[config.mk]
export PLATFORM = ihp-sg13g2
export DESIGN_NAME = ret_addr_stack
export DESIGN_NICKNAME = d
export VERILOG_FILES = /design/src/rtl/ret_addr_stack.sv
export SDC_FILE = /design/constraint.sdc
export NUM_CORES = 1
export LEC_CHECK = 0
export BUFFER_PORTS_ARGS = -buffer_cell sg13g2_buf_4
export CORE_UTILIZATION = 50
export CTS_CLUSTER_SIZE = 7
export DETAILED_ROUTE_END_ITERATION = 6
export PLACE_DENSITY = 0.67
export SLEW_MARGIN = 20
export SYNTH_ARGS = -nofsm -noshare
export SYNTH_HDL_FRONTEND = slang
export SYNTH_SLANG_ARGS = --single-unit
[constraint.sdc]
create_clock -name clk -period 2.1 [get_ports clk]
set_clock_uncertainty 0.15 [all_clocks]
set_input_delay 0.105 -clock clk [delete_from_list [all_inputs] [get_ports clk]]
set_output_delay 0.105 -clock clk [all_outputs]
set_load 0.005 [all_outputs]
[src/rtl/ret_addr_stack.sv]
// ret_addr_stack: LIFO of {mode, addr}; ports clk, reset(async low), push, pop, interrupt, pc_addr, clr_err -> out, top_int, empty, full, count, overflow, underflow
module ret_addr_stack #(
  parameter int ADDR_W = 10,
  parameter int DEPTH = 16,
  localparam int CNT_W = $clog2(DEPTH + 1)
) (
  input  logic              clk,
  input  logic              reset,
  input  logic              push,
  input  logic              pop,
  input  logic              interrupt,
  input  logic [ADDR_W-1:0] pc_addr,
  input  logic              clr_err,
  output logic [ADDR_W-1:0] out,
  output logic              top_int,
  output logic              empty,
  output logic              full,
  output logic [CNT_W-1:0]  count,
  output logic              overflow,
  output logic              underflow
);
  localparam int IDX_W = $clog2(DEPTH);
  logic [ADDR_W:0] mem [DEPTH];
  logic [CNT_W-1:0] top_ptr, wr_ptr, count_nxt;
  logic [ADDR_W:0] top;
  logic wr_en, ovf_set, unf_set;
  always_comb begin
    top_ptr = count - CNT_W'(1);
    wr_en = push && (pop || !full);
    wr_ptr = (pop && !empty) ? top_ptr : count;
    ovf_set = push && !pop && full;
    unf_set = !push && pop && empty;
    count_nxt = (push && !pop && !full) ? count + CNT_W'(1) :
                (push && pop && empty) ? CNT_W'(1) :
                (!push && pop && !empty) ? top_ptr : count;
    top = empty ? '0 : mem[top_ptr[IDX_W-1:0]];
    top_int = top[ADDR_W];
    out = empty ? '0 : top[ADDR_W] ? top[ADDR_W-1:0] : top[ADDR_W-1:0] + ADDR_W'(1);
  end
  assign empty = count == '0;
  assign full = count == CNT_W'(DEPTH);
  always_ff @(posedge clk or negedge reset) begin
    if (!reset) begin
      count <= '0;
      overflow <= 1'b0;
      underflow <= 1'b0;
      for (int i = 0; i < DEPTH; i++) mem[i] <= '0;
    end else begin
      count <= count_nxt;
      overflow <= ovf_set || (overflow && !clr_err);
      underflow <= unf_set || (underflow && !clr_err);
      if (wr_en) mem[wr_ptr[IDX_W-1:0]] <= {interrupt, pc_addr};
    end
  end
endmodule

==> results_dict.tcl, run 1 <==
set metrics [dict create \
    grt_start_max_net_pins 17 \
    dieArea_um2 46900 \
    numCtsBuffers 49 \
    hold_viol_final 0 \
    grt_setup_unrepaired "true" \
    synthToLayoutAreaGrowth_pct 23.76 \
    synth_cells 767 \
    taps 0 \
    ys_ff_latch 183 \
    die_x_um 216.6 \
    layout_common_cells "mux2_1 (195), dfrbpq_1 (179), buf_1 (138)" \
    netlist_area_um2 16480 \
    maxCapViolations 0 \
    ant_nets 0 \
    track_usage_pct 10.12 \
    die_y_um 216.6 \
    rows 47 \
    h-tree-depth 5 \
    cp_slowest_stage_delay_ns 0.22 \
    violations "max-fanout violations, negative setup slack" \
    dr_total_vias 7057 \
    synth.distinct_cells 30 \
    cts_tree "done" \
    path_max_fanout 6 \
    first_pass_iters 4 \
    finalNonFillerCells 1008 \
    wl_per_cell_um 35.92 \
    crit_slowest_cell "dfrbpq_2" \
    port_buffers 35 \
    clock-sinks 183 \
    utilization_pct 63.46 \
    whs_path_depth 3 \
    wl_um 36210 \
    cts_buffer_depth 3 \
    grt_pass1_vias 7425 \
    netlist.area_leader.share_pct 54.39 \
    dp.cells 894 \
    setup_viol 8 \
    gp_congestion 0.4984 \
    cp_data_arrival_time_ns 2.14 \
    hold_start "pc_addr[0]" \
    max_slew.worst_pin.slew_ns 0.3287 \
    whs_endpoint "mem[44]$_DFFE_PN0P_" \
    place_ws_ns -0.09507 \
    antenna_found_initial 0 \
    vdd_drop_max_mv 12.15 \
    drt_iter0_drc 516 \
    detailed_place.area_um2 17750 \
    grt_overflow_total 0 \
    nets 1017 \
    powerDensity_nw_per_um2 840.5 \
    drive_above_1_share_pct 18.85 \
    status "finished with violations" \
    final_common_cell "mux2_1" \
    grt_pass1_wl_um 54540 \
    coreArea_um2 32150 \
    fin_crit_ns 2.396 \
    ys_seq_area_share_pct 54.39 \
    max_freq_ghz 0.4173 \
    maxSlewViolCount 0 \
    insertion_delay_ns 0.38 \
    reg2reg_to "mem[147]$_DFFE_PN0P_" \
    synth_area_leaders "dfrbpq_1 (54%), mux2_1 (22%), mux4_1 (3.2%), o21ai_1 (2.6%), nor2_1 (2.2%)" \
    start_util_pct 51.27 \
    fin_crit_sh_pct 114.1 \
    dp_hpwl_um 26220 \
    viasPerCell 7.001 \
    cpMostUsedCell "buf_8" \
    end_kind "output port" \
    reg2reg_depth 12 \
    r2r-start "count[1]$_DFFE_PN0P_" \
    diodes 0 \
    syn_nets 783 \
    crit_path_cell_trace "buf_8 > nor3_2 > xnor2_1 > buf_2 > buf_8 > nand3_1 > and2_2 > nor4_2 > buf_2 > nand4_1 > mux2_2 > buf_8" \
    critical_path.startpoint_type "register" \
    cts_root_buf "buf_8" \
    critical_path_required_ns 1.85 \
    synth_top_area_cell "dfrbpq_1" \
    regToRegSetupSlack_ns 0.02 \
    avgSynthCellArea_um2 21.49 \
    final_area_um2 20400 \
    max_slew_margin_pct 86.89 \
    drcViolationCount 0 \
    hold_class "in2reg" \
    critPathKind "reg2out" \
    layout_setup_ws_ns -0.2962 \
    drv_fanout 1 \
    yosys_warnings 1 \
    n_fill_cell 1494 \
    path_clk_slew_ns 0.03 \
    num_io_pins 36 \
    power.static_leakage_nw 908.5 \
]
[per-stage QoR]
| stage | hold WS [ns] | setup TNS (ns) | power, mW |
|---|---|---|---|
| 6_report | 0.1520 | -1.642 | 17.15 |
| 3_3_place_gp | 0.1407 | -0.5352 | 12.65 |
| 4_1_cts | 0.1334 | -1.407 | 16.63 |
| 3_5_place_dp | 0.1370 | -0.7680 | 12.78 |
| 2_1_floorplan | 0.05201 | 0 | 10.76 |
| 5_1_grt | 0.1259 | -5.423 | 17.84 |
[routing by layer]
layer   vias up  wire [um]  global-route usage (%)
Metal1     3365          -                       -
Metal2     3456      18520                   24.63
Metal3      236      16110                   15.99
Metal4        0       1586                  0.8679
Metal5        -          0                       0
[worst max-delay path by stage]
stage / from / end
floorplan: count[1]$_DFFE_PN0P_ / mem[143]$_DFFE_PN0P_
global placement: count[0]$_DFFE_PN0P_ / mem[79]$_DFFE_PN0P_
detailed placement: count[0]$_DFFE_PN0P_ / mem[79]$_DFFE_PN0P_
CTS: count[1]$_DFFE_PN0P_ / out[9]
global route: count[0]$_DFFE_PN0P_ / out[9]
finish: count[0]$_DFFE_PN0P_ / out[9]
[layout make-up]
| type | instances | area, um2 | share of cell area, % |
|---|---|---|---|
| inverter | 12 | 74.39 | 0.3646 |
| clock inverter | 9 | 48.99 | 0.2401 |
| timing repair buffer | 256 | 2881 | 14.12 |
| clock buffer | 49 | 1504 | 7.373 |
| multi-input combinational | 499 | 6920 | 33.92 |
| sequential | 183 | 8972 | 43.98 |
[timing repair]
action	in CTS	in global routing
hold buffers	16	0
setup buffers	24	35
pin swaps	18	28
hold endpoints to repair	160	0
resized for setup	41	59
endpoints found under the setup margin	33	100
[cells in the mapped netlist]
cell type  count
dfrbpq_1     183
a21o_1        10
nor2b_1        7
buf_4          2
nand3_1       11
nor3_1         4
or3_1          3
and2_1        13
a221oi_1      16
a22oi_1       20
nand3b_1       1
and3_1         1
a21oi_1       31
xor2_1         3
o21ai_1       48
mux4_1        14
xnor2_1        6
nand4_1        3
buf_16         1
nor2_1        51
inv_1         12
nand2_1       31
buf_8          1
or2_1          8
mux2_1       196
buf_2         22
nor3_2         1
buf_1         47
nor4_2         1
nand2b_1      20
[registers in the layout (all words and copies together), names as in the netlist]
name,count
underflow,1
mem,176
count,5
overflow,1
[cells by family after synthesis]
group	synth area share (%)
buffers and inverters	4.271
AOI/OAI and AO/OA	7.844
DFF	54.39
and+or+nand+nor	7.892
xor gates and xnor gates	0.7926
muxes	24.81
[worst max-delay path: cells and delay by family, from the launching register on]
kind / cells / cell delay [ns]
mux: 1 / 0.19
buf+inv: 5 / 0.52
flops: 1 / 0.22
simple gates: 5 / 0.66
xor+xnor: 1 / 0.17
[power by group]
part	internal [mW]	switching, mW
registers	6.96	0.617
clock network	2.27	1.14
logic	3.47	2.69
Note: power is estimated with default switching activity, not from simulation.
==> run 2, diff against run 1 <==
- CORE_UTILIZATION: 50 -> 41
- PLACE_DENSITY: 0.67 -> 0.56
==> run 2 against run 1 <==
  * The flow still finishes with violations (max-fanout violations, negative setup slack)
  * Design area shrank 0.89%
  * Non-clock buffer count fell by 8
  * Sequential share of layout area up 0.39 points
  * Cell count fell by 0.79%
  * Worst hold slack better by 0.00075 ns
  * Register-to-register slack better by 0.10 ns
  * Critical path type unchanged
  * Largest cell class unchanged
  * Largest power group unchanged
==> results_dict.tcl, run 2 (synthesized netlist as in run 1, its figures left out) <==
set metrics [dict create \
    status "finished with violations" \
    dr_total_vias 6755 \
    pwr-share-comb_pct 35.2 \
    nets 1009 \
    grt_pass1_vias 7329 \
    wl_um 36060 \
    top_register "mem" \
    die_y_um 235.5 \
    grt_start_max_net_pins 17 \
    die_x_um 235.5 \
    rows 52 \
    cts_root_buf "buf_8" \
    wl_per_cell_um 36.06 \
    start_util_pct 41.90 \
    setup_tns_ns -1.591 \
    dr_wl_metal3_um 17060 \
    drt_iter0_drc 348 \
    p_sw_share_pct 25.45 \
    hold_class "reg2reg" \
    fin_crit_sh_pct 112.0 \
    vdd_drop_max_mv 6.741 \
    drv_fanout 1 \
    num_io_pins 36 \
    layout_setup_ws_ns -0.2529 \
    viasPerCell 6.755 \
    antenna_found_initial 0 \
    numCtsBuffers 49 \
    critPathKind "reg2out" \
    final_common_cell "mux2_1" \
    drcViolationCount 0 \
    diodes 0 \
    ant_nets 0 \
    final_area_um2 20220 \
    gp_congestion 0.4629 \
    max_slew.worst_pin.slew_ns 0.3506 \
    grt_overflow_total 0 \
    max_freq_ghz 0.4250 \
    track_usage_pct 8.777 \
    largest_reg_flops 176 \
    dp_hpwl_um 27120 \
    clock-sinks 183 \
    fin_crit_ns 2.353 \
    first_pass_iters 4 \
    power_mw 16.88 \
    synthToLayoutAreaGrowth_pct 22.66 \
    cp_data_arrival_time_ns 2.10 \
    h-tree-depth 5 \
    path_clk_slew_ns 0.03 \
    wl_metal2_um 17450 \
    max_slew_margin_pct 86.02 \
    port_buffers 35 \
    critical_path.startpoint_type "register" \
    coreArea_um2 39340 \
    pwr-share-seq_pct 44.7 \
    grt_pass1_wl_um 54760 \
    place_ws_ns -0.03012 \
    critical_path_required_ns 1.85 \
    setup_viol 10 \
    layout_common_cells "mux2_1 (196), dfrbpq_1 (179), buf_1 (130)" \
    dieArea_um2 55470 \
    cts_tree "done" \
    drive_above_1_share_pct 17.60 \
    hold_viol_final 0 \
    insertion_delay_ns 0.37 \
    end_kind "output port" \
    p_switching_mw 4.296 \
    hold_slack_ns 0.1527 \
    cts_buffer_depth 3 \
    p_clk_share_pct 20.1 \
    grt_setup_unrepaired "true" \
    maxCapViolations 0 \
    violations "max-fanout violations, negative setup slack" \
    maxSlewViolCount 0 \
    dr_wl_metal4_um 1535 \
    top_regs "mem: 176 flops, count: 5 flops" \
    detailed_place.area_um2 17940 \
    powerDensity_nw_per_um2 835.0 \
    p_int_mw 12.59 \
    path_max_fanout 7 \
    taps 0 \
    power.static_leakage_nw 1347 \
]
## run 2: timing repair
| action | CTS | global route |
|---|---|---|
| endpoints found under the setup margin | 9 | 12 |
| gates resized for setup | 33 | 22 |
| pin swaps | 9 | 8 |
| setup buffers | 19 | 7 |
| hold buffers | 17 | 0 |
| hold endpoints to repair | 162 | 0 |
## run 2: metrics by stage
stage,utilization (%),std cells
2_1_floorplan,-,767
3_3_place_gp,45.59,904
3_5_place_dp,45.59,904
4_1_cts,50.98,997
5_1_grt,51.39,1000
6_report,51.39,1000
## run 2: cell type report
type / instances / area [um2]
fillers: 2148 / 19120
clock buffers: 49 / 1504
multi-input cells: 499 / 6884
repair buffers: 248 / 2734
inverters: 12 / 76.20
flip-flops and latches: 183 / 8972
clock inverters: 9 / 48.99
## run 2: worst max-delay path, stage by stage, from the launching register on
cell and delay, ns:
dfrbpq_2 0.22, buf_8 0.10, buf_2 0.09, mux2_1 0.15, nand3_1 0.10, a221oi_1 0.18
a221oi_1 0.07, buf_2 0.11, nor4_2 0.17, buf_8 0.12, nand4_1 0.13, mux2_1 0.18
buf_8 0.08
## run 2: per-layer routing
metal	part of all wire, %	vias up	track usage (%)
Metal4	4.3	2	0.1568
Metal1	-	3351	-
Metal3	47	173	14.93
Metal2	48	3229	20.53
Metal5	0.033	-	0
## run 2: path summary, 6_finish.rpt
kind,from,endpoint,slack (ns),cells past startpoint
max,count[1]$_DFFE_PN0P_,out[9],-0.25,12
min,underflow$_DFF_PN0_,underflow$_DFF_PN0_,0.15,2
max reg2reg,count[0]$_DFFE_PN0P_,mem[84]$_DFFE_PN0P_,0.12,10
min reg2reg,underflow$_DFF_PN0_,underflow$_DFF_PN0_,0.15,2
max in group asynchronous,reset,mem[139]$_DFFE_PN0P_,0.92,5
min in group asynchronous,reset,mem[85]$_DFFE_PN0P_,0.32,3
## run 2: power by group through the flow
| stage | registers (mW) | clock network, mW | logic, mW |
|---|---|---|---|
| floorplan | 7.33 | 0 | 3.43 |
| global placement | 7.55 | 0 | 5.33 |
| detailed placement | 7.57 | 0 | 5.36 |
| CTS | 7.55 | 3.41 | 5.77 |
| global route | 7.66 | 3.58 | 6.44 |
| finish | 7.54 | 3.39 | 5.94 |
==> run 3, diff against run 2 <==
--- a/config.mk
+++ b/config.mk
@@ -9,3 +9,2 @@
 export CORE_UTILIZATION = 41
-export CTS_CLUSTER_SIZE = 7
 export DETAILED_ROUTE_END_ITERATION = 6
--- a/constraint.sdc
+++ b/constraint.sdc
@@ -4,2 +4,2 @@
 set_output_delay 0.105 -clock clk [all_outputs]
-set_load 0.005 [all_outputs]
+set_load 0.05 [all_outputs]
==> run 3 against run 2 <==
  * Global-route usage up 0.41 points
  * The run still ends with max-fanout violations, negative setup slack unresolved
  * Cell count down 0.40%
  * Fmax down 4.6%
  * Worst hold slack better by 0.013 ns
  * Routed wire length up 6.0%
  * Core utilization down 0.069 points
  * Critical endpoint is now out[8]
  * Design area down 0.13%
  * Non-clock buffer count down 5
==> results_dict.tcl, run 3 (synthesized netlist as in run 1, its figures left out) <==
set metrics [dict create \
    status "finished with violations" \
    violations "max-fanout violations, negative setup slack" \
    final_area_um2 20190 \
    detailed_place.area_um2 17900 \
    maxCapViolations 0 \
    clock-sinks 183 \
    coreArea_um2 39340 \
    start_util_pct 41.90 \
    layout_common_cells "mux2_1 (195), dfrbpq_1 (181), buf_1 (118)" \
    dr_wl_metal4_um 1329 \
    powerDensity_nw_per_um2 882.6 \
    whs_endpoint "mem[65]$_DFFE_PN0P_" \
    cts_tree "done" \
    max_slew_margin_pct 88.95 \
    hold_start "mem[65]$_DFFE_PN0P_" \
    die_y_um 235.5 \
    setup_viol 9 \
    top_register "mem" \
    grt_pass1_wl_um 57040 \
    dr_wl_metal3_um 17770 \
    critPathKind "reg2out" \
    numCtsBuffers 49 \
    max_freq_ghz 0.4053 \
    grt_pass1_vias 7451 \
    grt_setup_unrepaired "true" \
    drv_fanout 1 \
    cts_root_buf "buf_8" \
    maxSlewViolCount 0 \
    dieArea_um2 55470 \
    diodes 0 \
    cp_data_arrival_time_ns 2.21 \
    nets 1004 \
    dp_hpwl_um 28730 \
    vdd_drop_max_mv 9.853 \
    layout_setup_ws_ns -0.3673 \
    power.static_leakage_nw 1358 \
    n_fill_cell 2113 \
    regToRegSetupSlack_ns 0 \
    hold_class "reg2reg" \
    multiInputGateArea_um2 6897 \
    reg2reg_depth 10 \
    die_x_um 235.5 \
    power_mw 17.82 \
    top_regs "mem: 176 flops, count: 5 flops" \
    port_buffers 35 \
    cts_buffer_depth 3 \
    h-tree-depth 5 \
    wl_per_cell_um 38.39 \
    synthToLayoutAreaGrowth_pct 22.50 \
    r2r-start "count[0]$_DFFE_PN0P_" \
    wl_metal2_um 18820 \
    reg2reg_to "mem[27]$_DFFE_PN0P_" \
    max_slew.worst_pin.slew_ns 0.2770 \
    grt_start_max_net_pins 17 \
    grt_overflow_total 0 \
    antenna_found_initial 0 \
    taps 0 \
    fin_crit_ns 2.467 \
    rows 52 \
    largest_reg_flops 176 \
    final_common_cell "mux2_1" \
    critical_path.startpoint_type "register" \
    drive_above_1_share_pct 18.57 \
    area.sequential_um2 8969 \
    dr_total_vias 6905 \
    ant_nets 0 \
    drt_iter0_drc 411 \
    end_kind "output port" \
    first_pass_iters 7 \
    drcViolationCount 0 \
    insertion_delay_ns 0.38 \
    track_usage_pct 9.183 \
    hold_viol_final 0 \
    fin_crit_sh_pct 117.5 \
    viasPerCell 6.933 \
    path_clk_slew_ns 0.03 \
    path_max_fanout 8 \
    gp_congestion 0.4862 \
    critical_path_required_ns 1.85 \
    whs_path_depth 1 \
    wl_um 38230 \
    num_io_pins 36 \
]
-- run 3: how the worst max path moves through the flow --
stage,startpoint,endpoint,slack (ns)
2_1_floorplan,count[2]$_DFFE_PN0P_,out[8],0.001
3_3_place_gp,count[1]$_DFFE_PN0P_,out[8],-0.04
3_5_place_dp,count[0]$_DFFE_PN0P_,out[8],-0.07
4_1_cts,count[1]$_DFFE_PN0P_,out[8],-0.38
5_1_grt,count[1]$_DFFE_PN0P_,out[8],-0.54
6_report,count[1]$_DFFE_PN0P_,out[8],-0.37
-- run 3: what timing repair did --
action                                  4_1_cts  5_1_grt
setup buffers                                18        8
endpoints found under the hold margin       154        0
hold buffers                                 17        0
endpoints found under the setup margin       12      118
resized for setup                            33       36
pin swaps                                    13       11
-- run 3: where the power goes --
group,total [mW],switching [mW],internal (mW)
clock network,3.42,1.14,2.28
registers,7.56,0.609,6.95
logic,6.84,3.36,3.48
-- run 3: critical path, cell delays in order, from the launching register on --
cell and delay, ns:
dfrbpq_2 0.24, buf_8 0.12, buf_8 0.08, or3_1 0.14, a22oi_1 0.07, a221oi_1 0.16, nor2_2 0.10, a22oi_1 0.13
nor4_2 0.18, buf_2 0.13, buf_1 0.07, nand3_1 0.10, xor2_1 0.18, buf_8 0.14
-- run 3: routing by layer --
layer | GRT usage [%] | vias to the layer above | share of wire [%]
Metal1 | - | 3338 | -
Metal2 | 21.43 | 3354 | 49
Metal3 | 15.38 | 201 | 46
Metal4 | 0.1646 | 12 | 3.5
Metal5 | 0.2775 | - | 0.81
-- run 3: area by class of cell --
| type | instances | area share, % |
|---|---|---|
| repair buffers | 243 | 13.36 |
| clock buffers | 50 | 7.485 |
| clock inverters | 9 | 0.2426 |
| flip-flops and latches | 183 | 44.42 |
| inverters | 12 | 0.3414 |
| multi-input cells | 499 | 34.15 |
-- run 3: metrics by stage --
step	setup WS, ns	cells	hold slack [ns]	TNS (ns)	util (%)
2_1_floorplan	0.001330	767	0.05201	0	-
3_3_place_gp	-0.04373	904	0.1352	-0.06180	45.49
3_5_place_dp	-0.06686	904	0.1349	-0.09812	45.49
4_1_cts	-0.3777	997	0.1422	-2.128	50.84
5_1_grt	-0.5362	996	0.1471	-4.282	51.32
6_report	-0.3673	996	0.1654	-2.195	51.32
